--- config.mk ---
export PLATFORM = asap7
export DESIGN_NAME = demux_one_to_four_reg
export DESIGN_NICKNAME = d
export VERILOG_FILES = /design/src/rtl/demux_one_to_four_reg.sv
export SDC_FILE = /design/constraint.sdc
export NUM_CORES = 1
export LEC_CHECK = 0
export BUFFER_PORTS_ARGS = -buffer_cell BUFx4_ASAP7_75t_R
export CAP_MARGIN = 25
export CORE_UTILIZATION = 35
export CORNER = BC
export DETAILED_ROUTE_END_ITERATION = 12
export HOLD_SLACK_MARGIN = 3.0
export PLACE_DENSITY = 0.61
export SLEW_MARGIN = 20
export SYNTH_ARGS = -nofsm -noshare
export SYNTH_HDL_FRONTEND = slang
export SYNTH_SLANG_ARGS = --single-unit
--- constraint.sdc ---
# times in ps, capacitances in fF
create_clock -name clk -period 230 [get_ports clk]
set_input_delay 11.5 -clock clk [delete_from_list [all_inputs] [get_ports clk]]
set_output_delay 11.5 -clock clk [all_outputs]
set_load 1 [all_outputs]
--- src/rtl/demux_one_to_four_reg.sv ---
// Registered 1-to-4 word distributor with valid/ready handshaking.
// Each accepted word lands in the holding register of the addressed port, or all four on broadcast.
module demux_one_to_four_reg #(
   parameter int WIDTH = 32,
   parameter int CNT_W = 16
) (
   input  logic             clk,
   input  logic             rst,
   input  logic             in_valid,
   output logic             in_ready,
   input  logic [1:0]       sel,
   input  logic             bcast,
   input  logic [WIDTH-1:0] in_data,
   output logic [3:0]       out_valid,
   input  logic [3:0]       out_ready,
   output logic [WIDTH-1:0] zero,
   output logic [WIDTH-1:0] one,
   output logic [WIDTH-1:0] two,
   output logic [WIDTH-1:0] three,
   output logic [CNT_W-1:0] accept_cnt
);

   logic [3:0]       free;
   logic [3:0]       target;
   logic             accept;
   logic [WIDTH-1:0] port_q [4];

   // A port being drained this cycle counts as free, which allows same-cycle drain/refill.
   // NOTE: every signal gets a value on every path through always_comb, so no latches are inferred.
   always_comb begin
      free     = ~out_valid | out_ready;
      target   = bcast ? 4'b1111 : (4'b0001 << sel);
      in_ready = bcast ? (&free) : free[sel];
      accept   = in_valid & in_ready;
   end

   // NOTE: sequential state uses non-blocking assignments so every register samples pre-edge values.
   // NOTE: the data registers are reset too, since a cleared port must read back as zero.
   always_ff @(posedge clk) begin
      if (rst) begin
         out_valid  <= 4'b0000;
         accept_cnt <= '0;
         for (int i = 0; i < 4; i++) port_q[i] <= '0;
      end else begin
         for (int i = 0; i < 4; i++) begin
            if (accept && target[i]) begin
               port_q[i]    <= in_data;
               out_valid[i] <= 1'b1;
            end else if (out_valid[i] && out_ready[i]) begin
               out_valid[i] <= 1'b0;
            end
         end
         if (accept) accept_cnt <= accept_cnt + CNT_W'(1);
      end
   end

   assign zero  = port_q[0];
   assign one   = port_q[1];
   assign two   = port_q[2];
   assign three = port_q[3];

endmodule

# Word-level counts from Yosys, hierarchy flattened
# Memories as Yosys holds them, arrays and structs flattened.
# Cells that the tools add are included.
[classes] n_addsub=1 order_cmp=1 shifts=1 muxes=30 n_bitwise=7 n_reduce_logical=13
[ops] operator="32-bit two-way mux" n=4
[ops] operator="1-bit two-way mux" n=24
[ops] operator="16-bit by 1-bit adder with 16-bit output, second input constant" n=1
[ops] operator="1-bit logical AND" n=8
[ops] operator="2-bit nonzero test" n=4
[ops] operator="4-bit two-way mux" n=1
[ops] operator="4-bit NOT" n=1
[ops] operator="1-bit bitwise OR" n=4
[ops] operator="4-bit bitwise OR" n=1
[ops] operator="4-bit AND reduction" n=1
[ops] operator="1-bit by 2-bit << shifter with 4-bit output, first input constant" n=1
[ops] operator="2-bit by 3-bit less-than comparator with 1-bit output, second input constant" n=1
[ops] operator="1-bit binary-select mux with 2-bit select" n=1
[ops] operator="1-bit AND" n=1
[totals] ff_bits=20 ramBits=128 memories=1
[mem_list] name="port_q" depth=4 word_bits=32 read_ports=4 rd_ports_with_merged_regs=0 wr=4 line_no="26" rtl="logic [WIDTH-1:0] port_q [4];"

# Logic depth before layout (Yosys ltp)
# Gate-level depths: netlist of the first run.
[depth] word_depth=11 mapped_depth=8 ltp_nobuf=6

# Worst setup path before layout of the first run
# OpenSTA, ideal clock, no wires.
[synth_path] path_type="register to register" start="register out_valid[0]" end="memory port_q[0][10]" arrival_time_ps=190.7 setup_slack_ps=24.3 path_stages_with_launch=9 path_buffers=2 synth_period_minus_slack_ps=205.7 path_cell_list="DFFHQNx1 -> OA22x2 -> AO32x1 -> AND3x1 -> BUFx4f -> OA21x2 -> NOR2x2 -> BUFx6f -> AO22x2"
[synth_rtl] element="start, declared" line_no="14" rtl="output logic [3:0] out_valid,"
[synth_rtl] element="start signal, assigned" line_no="41" rtl="out_valid <= 4'b0000;"
[synth_rtl] element="start signal, assigned by index" line_no="48" rtl="out_valid[i] <= 1'b1;"
[synth_rtl] element="start signal, assigned by index" line_no="50" rtl="out_valid[i] <= 1'b0;"
[synth_rtl] element="end, declared" line_no="26"

==> summary.txt, run 1 <==
STA
  – Final WS setup: 4.24 ps
  – Transition at the pin with the smallest max-transition slack: 51.3 ps
  – Fmax: 4430 MHz
  – Headroom to the max-slew limit: 0.840
  – Setup violation total in the final timing report: 0
  – Final number of max-transition violations: 0
  – Ratio of final minimum period to clock period: 0.982
  – Final Hold Viols: 0
  – Min Tclk post-route: 226 ps
  – Clock Skews: 4.56 ps

Route
  – DRC violation total after the first TritonRoute iteration: 106
  – Final Routed Wirelength: 2010 um
  – M2 wire length: 796 um
  – Routed length on M4: 143 um
  – Post-route DRC violation count: 0
  – M3 WL: 975 um
  – Average detailed-routed wire length per instance: 1.97 um
  – Via count normalized by instance count: 6.14
  – Vias: 6,250
  – Number of iterations in the first detailed-routing pass: 3
  – Post-detailed-route count of antenna-violating nets: 0

Setup path
  – Worst path cell trace: OA22x2 -> AO32x1 -> AND3x2 -> OA21x2 -> NOR2x2 -> BUFx6f -> AO22x2 -> BUFx2
  – Bufs and invs on worst path: 2
  – Biggest fanout along the worst timing path: 32
  – CP peak stage delay: 47 ps
  – Critical Path RT: 287 ps
  – CP arrival: 282 ps
  – Category of the most critical setup path: flop to flop
  – Critical path endpoint category: flop
  – Slowest-stage cell, CP: DFFHQNx1_ASAP7_75t_R
  – Critical path startpoint category: flop
  – Top Family by Delay on Critical Path: compound AO/OA/AOI/OAI gates

Final layout
  – Final nets: 935
  – Post-layout util: 0.518
  – Layout area overhead: 46.1%
  – Total inserted antenna cells: 0
  – Share of cells above drive strength 1: 0.573

Outcome
  – Outcome: finished clean

Pwr
  – Power density over cell area: 20,900 nW/um^2
  – Leakage power summed over all cells: 77.0 nW
  – Worst vdd rail ir drop: 7860 uV

Die
  – Overall die area: 297 sq um
  – Starting density of the core: 0.355
  – Die Width: 17.2 um
  – Die height: 17.2 um
  – Core Region: 229 sq um
  – Count of pins on the block boundary: 191
  – Number of cell rows: 56

Clock tree
  – Clk buf depth: 2
  – Insertion delay to the later sink of the worst-skew pair: 62 ps
  – Clock tree from TritonCTS: built
  – Number of sinks handled by clock tree synthesis: 148
  – CTS H-tree depth: 4
  – Root buffer selected by CTS: BUFx4_ASAP7_75t_R
  – Number of buffers added by the clock tree synthesis step: 17
  – Clock input transition at the sequential cells of the worst setup and hold paths: 13 ps

Synth
  – Cell type contributing the most total cell area after synthesis: DFFHQNx1_ASAP7_75t_R
  – Synthesized area per cell: 0.147 sq um
  – Main area contributors after synthesis: DFFHQNx1_ASAP7_75t_R, AO22x2_ASAP7_75t_R, INVx1_ASAP7_75t_R
  – Synthesized-area fraction occupied by ao, oa, aoi and oai cells: 0.268
  – Synthesized instance count: 552
  – Distinct cells, synth: 27
  – Top-count cell post-synth: INVx1_ASAP7_75t_R
  – Share of synthesized cell area in full adder, half adder and majority cells: 0
  – Dominant combinational cell family by area after synthesis: compound AO/OA/AOI/OAI gates
  – Part of the Yosys area used for sequential elements: 0.530
  – Area of the mapped netlist: 81.4 sq um
  – Synthesized flop and latch total: 148
  – Number of warnings reported in the yosys synthesis log: 1
  – Area fraction in and, or, nand and nor cells after synthesis: 0.0622
  – Xor/xnor cell area share of the yosys netlist: 0.0138
  – Top cell types by occurrence after synthesis: INVx1_ASAP7_75t_R, DFFHQNx1_ASAP7_75t_R, AO22x2_ASAP7_75t_R
  – Post-synth top flop: DFFHQNx1_ASAP7_75t_R
  – Fraction of post-synthesis cell area in the top cell type by area: 0.530
  – Fraction of registers with async set/reset: 0
  – Mapped Nets: 594

Place
  – PortBufs: 190
  – Worst setup timing slack at the placement stage: 14.6 ps
  – HPWL after detailed placement: 1380 um
  – Final weighted congestion of routability-driven global placement: 0.527

Global route
  – First-pass GRT wire length: 3170 um
  – Overflow left after global routing: 0
  – Maximum number of pins on one net before global-route repair: 34
  – Overall routing resource usage: 0.0825
  – Via count of the first global-routing pass: 6,287

Job
  – Number of max-cap violations: 0

Worst hold path
  – Worst min path class: input pin to flop
==> placed cells by master, fill, tap and decap left out, types with 2 or more instances in the layout <==
master	n
BUFx24_ASAP7_75t_R	2
OAI21x1_ASAP7_75t_R	9
BUFx2_ASAP7_75t_R	144
BUFx6f_ASAP7_75t_R	5
BUFx12_ASAP7_75t_R	2
AND4x1_ASAP7_75t_R	2
AO22x1_ASAP7_75t_R	38
BUFx3_ASAP7_75t_R	15
AO22x2_ASAP7_75t_R	90
AND3x2_ASAP7_75t_R	4
AND2x2_ASAP7_75t_R	8
BUFx10_ASAP7_75t_R	16
AO21x1_ASAP7_75t_R	8
XNOR2x2_ASAP7_75t_R	7
OR2x2_ASAP7_75t_R	5
BUFx4f_ASAP7_75t_R	3
BUFx4_ASAP7_75t_R	191
INVx1_ASAP7_75t_R	152
INVx3_ASAP7_75t_R	2
AND3x1_ASAP7_75t_R	9
INVx6_ASAP7_75t_R	2
NOR2x2_ASAP7_75t_R	3
NOR2x1_ASAP7_75t_R	9
OA211x2_ASAP7_75t_R	5
DFFHQNx1_ASAP7_75t_R	148
OA21x2_ASAP7_75t_R	8
OR3x1_ASAP7_75t_R	10
==> worst register-to-register path: cells and delay by family (launching register included) <==
kind	cells	stage delay (ps)
buffers and inverters	2	33
DFF	1	47
AOI/OAI and AO/OA	4	103
and+or+nand+nor	2	37
==> logic make-up (layout without fill, tap and decap cells) <==
logic type / count (synthesis) / count (layout)
compound gates: 162 / 162
xor+xnor: 7 / 7
buf+inv: 182 / 536
flops: 148 / 148
simple gates: 53 / 53
==> registers in the layout, summed over array words and instances, names as in the netlist <==
register and count:
accept_cnt 16, out_valid 4, port_q 128
==> final cells by class <==
type / instances / area [sq um]
clock buffer: 26 / 5.21
clock inverter: 6 / 0.802
fill: 1098 / 111
inverter: 152 / 6.65
multi-input combinational: 222 / 28.1
sequential: 148 / 43.2
tap: 112 / 3.27
timing repair buffer: 352 / 31.8
==> power by group <==
part / internal [W] / leakage, nW / switching [W]
Clock: 0.000645 / 5.39 / 0.000408
Sequential: 0.00105 / 24.2 / 0.0000168
Combinational: 0.000215 / 47.4 / 0.000151
Total: 0.00191 / 77.0 / 0.000576
==> per-stage QoR <==
step	instance area (sq um)	power (W)	cells	TNS, ps	hold slack [ps]
after global placement	102	0.00141	843	0	33.2
after floorplan	81.4	0.00127	552	0	14.0
after CTS	119	0.00250	1017	0	4.24
after detailed placement	102	0.00141	843	0	33.1
after global routing	119	0.00254	1018	-0.0860	3.32
final	119	0.00249	1018	0	5.71
==> final timing paths <==
kind / startpoint / endpoint / slack, ps / cells past startpoint
min: in_data[29] / port_q[0][29] / 6 / 5
min reg2reg: port_q[2][8] / port_q[2][8] / 45 / 2
max reg2reg: out_valid[1] / port_q[3][8] / 4 / 8
max: out_valid[1] / port_q[3][8] / 4 / 8
==> routing by layer <==
| metal | up-vias | track usage | share of wire |
|---|---|---|---|
| M7 | - | 0 | 0 |
| M6 | 0 | 0 | 0 |
| M5 | 0 | 0.0267 | 0.045 |
| M4 | 115 | 0.0289 | 0.071 |
| M3 | 345 | 0.168 | 0.49 |
| M2 | 3293 | 0.179 | 0.40 |
| M1 | 2497 | - | - |
==> what timing repair did <==
action,CTS,global route
hold buffers,142,0
endpoints found under the hold margin,141,0
gates resized for setup,0,2
endpoints found under the setup margin,0,14
setup buffers,0,1
Power figures use the tool's default switching activity.
==> inputs of run 2 (changes only) <==
PLACE_DENSITY = 0.58   (was 0.61)
SKIP_CTS_REPAIR_TIMING = 1   (was unset)
==> run 2 against run 1 <==
Cell area about the same. Register-to-register slack improved by 3 ps. Power decreased by 3.0%. Critical endpoint is now port_q[3][13]. Via count decreased by 0.13%. Worst setup slack improved by 3.2 ps. Sequential power about the same. Final cell count increased by 0.39%. First-iteration DRC count decreased by 14%. Non-clock buffer count increased by 4.
==> summary.txt, run 2 (synthesis gave the netlist of run 1 again) <==
Worst hold path
  – Worst min path class: input pin to flop (unchanged)
  – WHS Path Cells: 5 (unchanged)

Global route
  – First-pass GRT wire length: 2960 um (was 3170 um)
  – GR M2 Demand/Resource: 0.173 (was 0.179)
  – Via count of the first global-routing pass: 5,452 (was 6,287)
  – Overflow left after global routing: 0 (unchanged)
  – Maximum number of pins on one net before global-route repair: 34 (unchanged)
  – Busiest layer in global routing: M2 (unchanged)
  – M3 demand-to-capacity share in global routing: 0.147 (was 0.168)
  – Overall routing resource usage: 0.0783 (was 0.0825)
  – M4 Resource Use GR: 0.0369 (was 0.0289)

Setup path
  – Category of the most critical setup path: flop to flop (unchanged)
  – CP arrival: 277 ps (was 282 ps)
  – Critical Path RT: 284 ps (was 287 ps)
  – Critical path launch point: out_valid[3] (was out_valid[1])
  – Length in cells of the worst reg-to-reg path: 8 (unchanged)
  – Cell repeated most along the worst path: OA211x2_ASAP7_75t_R
  – Critical path endpoint category: flop (unchanged)
  – Critical path startpoint category: flop (unchanged)
  – Crit path to: port_q[3][13] (was port_q[3][8])
  – Slowest-stage cell, CP: DFFHQNx1_ASAP7_75t_R (unchanged)
  – Source of the worst register-to-register timing path: out_valid[3] (was out_valid[1])
  – CP peak stage delay: 40 ps (was 47 ps)
  – Worst path cell trace: OA211x2 -> AO31x2 -> OA211x2 -> OA21x2 -> NOR2x2 -> BUFx3 -> AO22x2 -> BUFx2 (was OA22x2 -> AO32x1 -> AND3x2 -> OA21x2 -> NOR2x2 -> BUFx6f -> AO22x2 -> BUFx2)
  – Biggest fanout along the worst timing path: 19 (was 32)
  – R2R Setup Slk: 7 ps (was 4 ps)
  – Capturing point of the worst reg2reg path: port_q[3][13] (was port_q[3][8])

Die
  – Starting density of the core: 0.355 (unchanged)
  – Number of cell rows: 56 (unchanged)
  – Die height: 17.2 um (unchanged)
  – Die Width: 17.2 um (unchanged)
  – Overall die area: 297 sq um (unchanged)
  – Core Region: 229 sq um (unchanged)
  – Count of pins on the block boundary: 191 (unchanged)

Final layout
  – Total inserted antenna cells: 0 (unchanged)
  – Share of cells above drive strength 1: 0.573 (about the same)
  – Number of filler cells placed in the layout: 1,105 (was 1,098)
  – Number of flip-flops under the largest register name: 128 (unchanged)
  – Final nets: 939 (was 935)
  – Largest registers: port_q (128), accept_cnt (16), out_valid (4) (unchanged)
  – Top library cells by usage in the layout, fill and taps aside: BUFx4_ASAP7_75t_R, INVx1_ASAP7_75t_R, DFFHQNx1_ASAP7_75t_R, BUFx2_ASAP7_75t_R, AO22x2_ASAP7_75t_R (unchanged)
  – Commonest non-fill, non-tap cell in the layout: BUFx4_ASAP7_75t_R (unchanged)
  – Layout area overhead: 46.2% (was 46.1%)
  – Filler-free cell count of the finished design: 1,022 (was 1,018)
  – Register with the most flip-flops: port_q (unchanged)

Clock tree
  – Number of buffers added by the clock tree synthesis step: 17 (unchanged)
  – Clk buf depth: 2 (unchanged)
  – CTS H-tree depth: 4 (unchanged)
  – Insertion delay to the later sink of the worst-skew pair: 62 ps (about the same)
  – Number of sinks handled by clock tree synthesis: 148 (unchanged)
  – Root buffer selected by CTS: BUFx4_ASAP7_75t_R (unchanged)
  – Clock input transition at the sequential cells of the worst setup and hold paths: 14 ps (was 13 ps)
  – Clock tree from TritonCTS: built (unchanged)

Pwr
  – Power density over cell area: 20,300 nW/um^2 (was 20,900 nW/um^2)
  – Leakage power summed over all cells: 76.7 nW (was 77.0 nW)
  – Total Power: 0.00241 W (was 0.00249 W)
  – Worst vdd rail ir drop: 7590 uV (was 7860 uV)

STA
  – Unrepaired setup endpoints after global routing: no
  – Hold_ws: 4.29 ps (was 5.71 ps)
  – Fmax: 4490 MHz (was 4430 MHz)
  – Total negative slack: 0 ps (unchanged)
  – Ratio of final minimum period to clock period: 0.968 (was 0.982)
  – Headroom to the max-slew limit: 0.844 (was 0.840)
  – Min Tclk post-route: 223 ps (was 226 ps)
  – Setup violation total in the final timing report: 0 (unchanged)
  – Final WS setup: 7.46 ps (was 4.24 ps)
  – Clock Skews: 4.24 ps (was 4.56 ps)
  – Transition at the pin with the smallest max-transition slack: 49.9 ps (was 51.3 ps)
  – Final Hold Viols: 0 (unchanged)
  – Final number of max-transition violations: 0 (unchanged)

Route
  – Final Routed Wirelength: 2030 um (was 2010 um)
  – DRC violation total after the first TritonRoute iteration: 91 (was 106)
  – Average detailed-routed wire length per instance: 1.99 um (was 1.97 um)
  – Via count normalized by instance count: 6.11 (was 6.14)
  – Post-detailed-route count of antenna-violating nets: 0 (unchanged)
  – Post-route DRC violation count: 0 (unchanged)
  – Number of iterations in the first detailed-routing pass: 3 (unchanged)
  – Vias: 6,242 (was 6,250)

Place
  – Worst setup timing slack at the placement stage: 12.4 ps (was 14.6 ps)
  – HPWL after detailed placement: 1450 um (was 1380 um)
  – Final weighted congestion of routability-driven global placement: 0.536 (was 0.527)
  – Placed cell count: 847 (was 843)
  – PortBufs: 190 (unchanged)

Outcome
  – Outcome: finished clean (unchanged)

Job
  – Number of max-cap violations: 0 (unchanged)
==> run 2: changes by cell type in the layout (fill, tap and decap cells not counted), sizes merged <==
cell,delta
CKINVDC,+1
INV,+4
BUF,-1
==> run 2: worst max-delay path, delay by kind of cell, from the launching register on <==
| family | cells | cell delay, ps |
|---|---|---|
| buf+inv | 2 | 37 |
| simple gates | 1 | 8 |
| compound gates | 5 | 123 |
| flops | 1 | 40 |
==> run 2: worst min path at each step <==
stage           startpoint       endpoint  slack (ps)
3_5_place_dp    in_data[2]   port_q[3][2]          33
4_1_cts        in_data[25]  port_q[1][25]         -34
3_3_place_gp   in_data[27]  port_q[3][27]          33
2_1_floorplan  in_data[10]  port_q[0][10]          14
6_report       in_data[27]  port_q[1][27]           4
5_1_grt        in_data[25]  port_q[0][25]           2
==> run 2: metal layers <==
layer,share of wire,routed length (um),vias to the layer above
M3,0.47,956,337
M6,0,0,0
M1,-,-,2505
M2,0.39,801,3292
M4,0.093,189,108
M7,0,0,-
M5,0.040,82,0
==> run 2: final cells by class <==
| cell class | count | area (sq um) | share of cell area |
|---|---|---|---|
| Sequential cell | 148 | 43.2 | 0.363 |
| Timing Repair Buffer | 356 | 32.1 | 0.270 |
| Multi-Input combinational cell | 222 | 28.0 | 0.236 |
| Inverter | 152 | 6.65 | 0.0559 |
| Clock buffer | 21 | 4.23 | 0.0355 |
| Tap cell | 112 | 3.27 | 0.0275 |
| Clock inverter | 11 | 1.49 | 0.0125 |
==> run 2: power by group <==
group	internal, W	switching, W	leakage, nW	total [W]
clock network	0.000547	0.000427	4.86	0.000974
registers	0.00105	0.0000161	24.2	0.00107
logic	0.000217	0.000153	47.6	0.000370
==> run 2: stage by stage <==
| stage | utilization | instance area (sq um) |
|---|---|---|
| final | 0.518 | 119 |
| after global routing | 0.518 | 119 |
| after CTS | 0.473 | 109 |
| after detailed placement | 0.448 | 103 |
| after global placement | 0.448 | 103 |
| after floorplan | - | 81.4 |
==> inputs of run 3 (changes only) <==
REMOVE_ABC_BUFFERS = 1   (was unset)
==> run 3 against run 2 <==
Sequential cell count stayed put. Power is 1.8% higher. Global-route usage is 0.16 points higher. Non-clock buffer count is 1 higher. Clock-buffer cell count is 3 higher. Cell area is 0.23% higher. Hold slack better by 1.3 ps. Sequential share of layout area is 0.084 points lower. First-iteration DRC count is 20% lower. Critical path depth stayed put. Largest cell class unchanged. Critical path type unchanged. Largest power group unchanged. Die area stayed put. Sequential power hardly changed.
==> summary.txt, run 3 (synthesis gave the netlist of run 1 again) <==
Final layout
  – Layout area overhead: 46.5% (was 46.2%)
  – Final nets: 940 (was 939)
  – Commonest non-fill, non-tap cell in the layout: BUFx4_ASAP7_75t_R (unchanged)
  – Register with the most flip-flops: port_q (unchanged)
  – Share of cells above drive strength 1: 0.573 (unchanged)
  – Largest registers: port_q (128), accept_cnt (16), out_valid (4) (unchanged)
  – Total inserted antenna cells: 0 (unchanged)
  – Number of flip-flops under the largest register name: 128 (unchanged)
  – Top library cells by usage in the layout, fill and taps aside: BUFx4_ASAP7_75t_R, INVx1_ASAP7_75t_R, DFFHQNx1_ASAP7_75t_R, BUFx2_ASAP7_75t_R, AO22x2_ASAP7_75t_R (unchanged)

Outcome
  – Outcome: finished clean (unchanged)

Place
  – Final weighted congestion of routability-driven global placement: 0.553 (was 0.536)
  – HPWL after detailed placement: 1450 um (about the same)
  – PortBufs: 190 (unchanged)

STA
  – Final number of max-transition violations: 0 (unchanged)
  – Min Tclk post-route: 224 ps (was 223 ps)
  – Final Hold Viols: 0 (unchanged)
  – Headroom to the max-slew limit: 0.839 (was 0.844)
  – Clock Skews: 4.35 ps (was 4.24 ps)
  – Fmax: 4470 MHz (was 4490 MHz)
  – Total negative slack: 0 ps (unchanged)
  – Hold_ws: 5.56 ps (was 4.29 ps)
  – Unrepaired setup endpoints after global routing: no (unchanged)
  – Transition at the pin with the smallest max-transition slack: 51.6 ps (was 49.9 ps)
  – Setup violation total in the final timing report: 0 (unchanged)
  – Ratio of final minimum period to clock period: 0.973 (was 0.968)

Clock tree
  – Insertion delay to the later sink of the worst-skew pair: 62 ps (about the same)
  – Clock tree from TritonCTS: built (unchanged)
  – CTS H-tree depth: 4 (unchanged)
  – Root buffer selected by CTS: BUFx4_ASAP7_75t_R (unchanged)
  – Number of buffers added by the clock tree synthesis step: 17 (unchanged)
  – Clock input transition at the sequential cells of the worst setup and hold paths: 12 ps (was 14 ps)
  – Number of sinks handled by clock tree synthesis: 148 (unchanged)
  – Clk buf depth: 2 (unchanged)

Global route
  – Overflow left after global routing: 0 (unchanged)
  – Maximum number of pins on one net before global-route repair: 34 (unchanged)
  – First-pass GRT wire length: 2980 um (was 2960 um)
  – Via count of the first global-routing pass: 5,337 (was 5,452)
  – Overall routing resource usage: 0.0799 (was 0.0783)

Route
  – Average detailed-routed wire length per instance: 2.05 um (was 1.99 um)
  – M3 WL: 979 um (was 956 um)
  – Post-route DRC violation count: 0 (unchanged)
  – Via count normalized by instance count: 6.29 (was 6.11)
  – Final Routed Wirelength: 2100 um (was 2030 um)
  – Number of iterations in the first detailed-routing pass: 4 (was 3)
  – M2 wire length: 867 um (was 801 um)
  – Vias: 6,432 (was 6,242)
  – DRC violation total after the first TritonRoute iteration: 73 (was 91)
  – Post-detailed-route count of antenna-violating nets: 0 (unchanged)
  – Routed length on M4: 182 um (was 189 um)

Worst hold path
  – WHS Path Cells: 4 (was 5)
  – Worst min path class: input pin to flop (unchanged)

Pwr
  – Worst vdd rail ir drop: 8180 uV (was 7590 uV)
  – Power density over cell area: 20,600 nW/um^2 (was 20,300 nW/um^2)
  – Leakage power summed over all cells: 77.3 nW (was 76.7 nW)

Setup path
  – Critical path startpoint category: flop (unchanged)
  – Critical Path RT: 286 ps (was 284 ps)
  – Category of the most critical setup path: flop to flop (unchanged)
  – Length in cells of the worst reg-to-reg path: 8 (unchanged)
  – Biggest fanout along the worst timing path: 19 (unchanged)
  – CP arrival: 280 ps (was 277 ps)
  – Critical path endpoint category: flop (unchanged)

Die
  – Die Width: 17.2 um (unchanged)
  – Overall die area: 297 sq um (unchanged)
  – Count of pins on the block boundary: 191 (unchanged)
  – Core Region: 229 sq um (unchanged)
  – Die height: 17.2 um (unchanged)
  – Number of cell rows: 56 (unchanged)
  – Starting density of the core: 0.355 (unchanged)

Job
  – Number of max-cap violations: 0 (unchanged)
==> run 3: changes by cell type in the layout (fill, tap and decap cells not counted), sizes merged <==
cell	change
BUF	+4
CKINVDC	-1
INV	-3
==> run 3: metal layers <==
metal  track usage  share of wire
M5          0.0234          0.032
M4          0.0305          0.087
M6               0              0
M7               0              0
M2           0.188           0.41
M3           0.150           0.47
==> run 3: worst max-delay path, cell delays in order (launching register included) <==
cell and delay (ps):
DFFHQNx1_ASAP7_75t_R 46, OA22x2_ASAP7_75t_R 22, AO32x1_ASAP7_75t_R 20, AND3x1_ASAP7_75t_R 25, BUFx3_ASAP7_75t_R 22, NOR2x1_ASAP7_75t_R 12
BUFx3_ASAP7_75t_R 20, AO22x1_ASAP7_75t_R 25, BUFx2_ASAP7_75t_R 14
==> run 3: final timing paths <==
kind / to / startpoint / slack (ps)
setup / recovery: port_q[2][13] / out_valid[1] / 6
hold / removal: accept_cnt[0] / in_valid / 6
setup reg to reg: port_q[2][13] / out_valid[1] / 6
hold reg to reg: port_q[3][13] / port_q[3][13] / 45
==> run 3: where the power goes <==
part           switching [W]  total [W]  internal, W
Clock               0.000406    0.00101     0.000608
Combinational       0.000155   0.000374     0.000219
Sequential         0.0000158    0.00107      0.00105
==> run 3: layout make-up <==
cell class / count / area, sq um
clock inverter: 7 / 0.889
fill: 1095 / 110
multi-input combinational: 222 / 28.0
clock buffer: 24 / 4.86
timing repair buffer: 357 / 32.4
sequential: 148 / 43.2
inverter: 152 / 6.65
tap: 112 / 3.27
==> run 3: per-stage QoR <==
stage	power [W]	setup slack (ps)	std cells	util	cell area (sq um)
after floorplan	0.00124	-2.45	522	-	77.8
after global placement	0.00142	18.4	849	0.450	103
after detailed placement	0.00142	15.5	849	0.450	103
after CTS	0.00242	7.53	880	0.475	109
after global routing	0.00251	1.46	1022	0.520	119
final	0.00246	6.24	1022	0.520	119
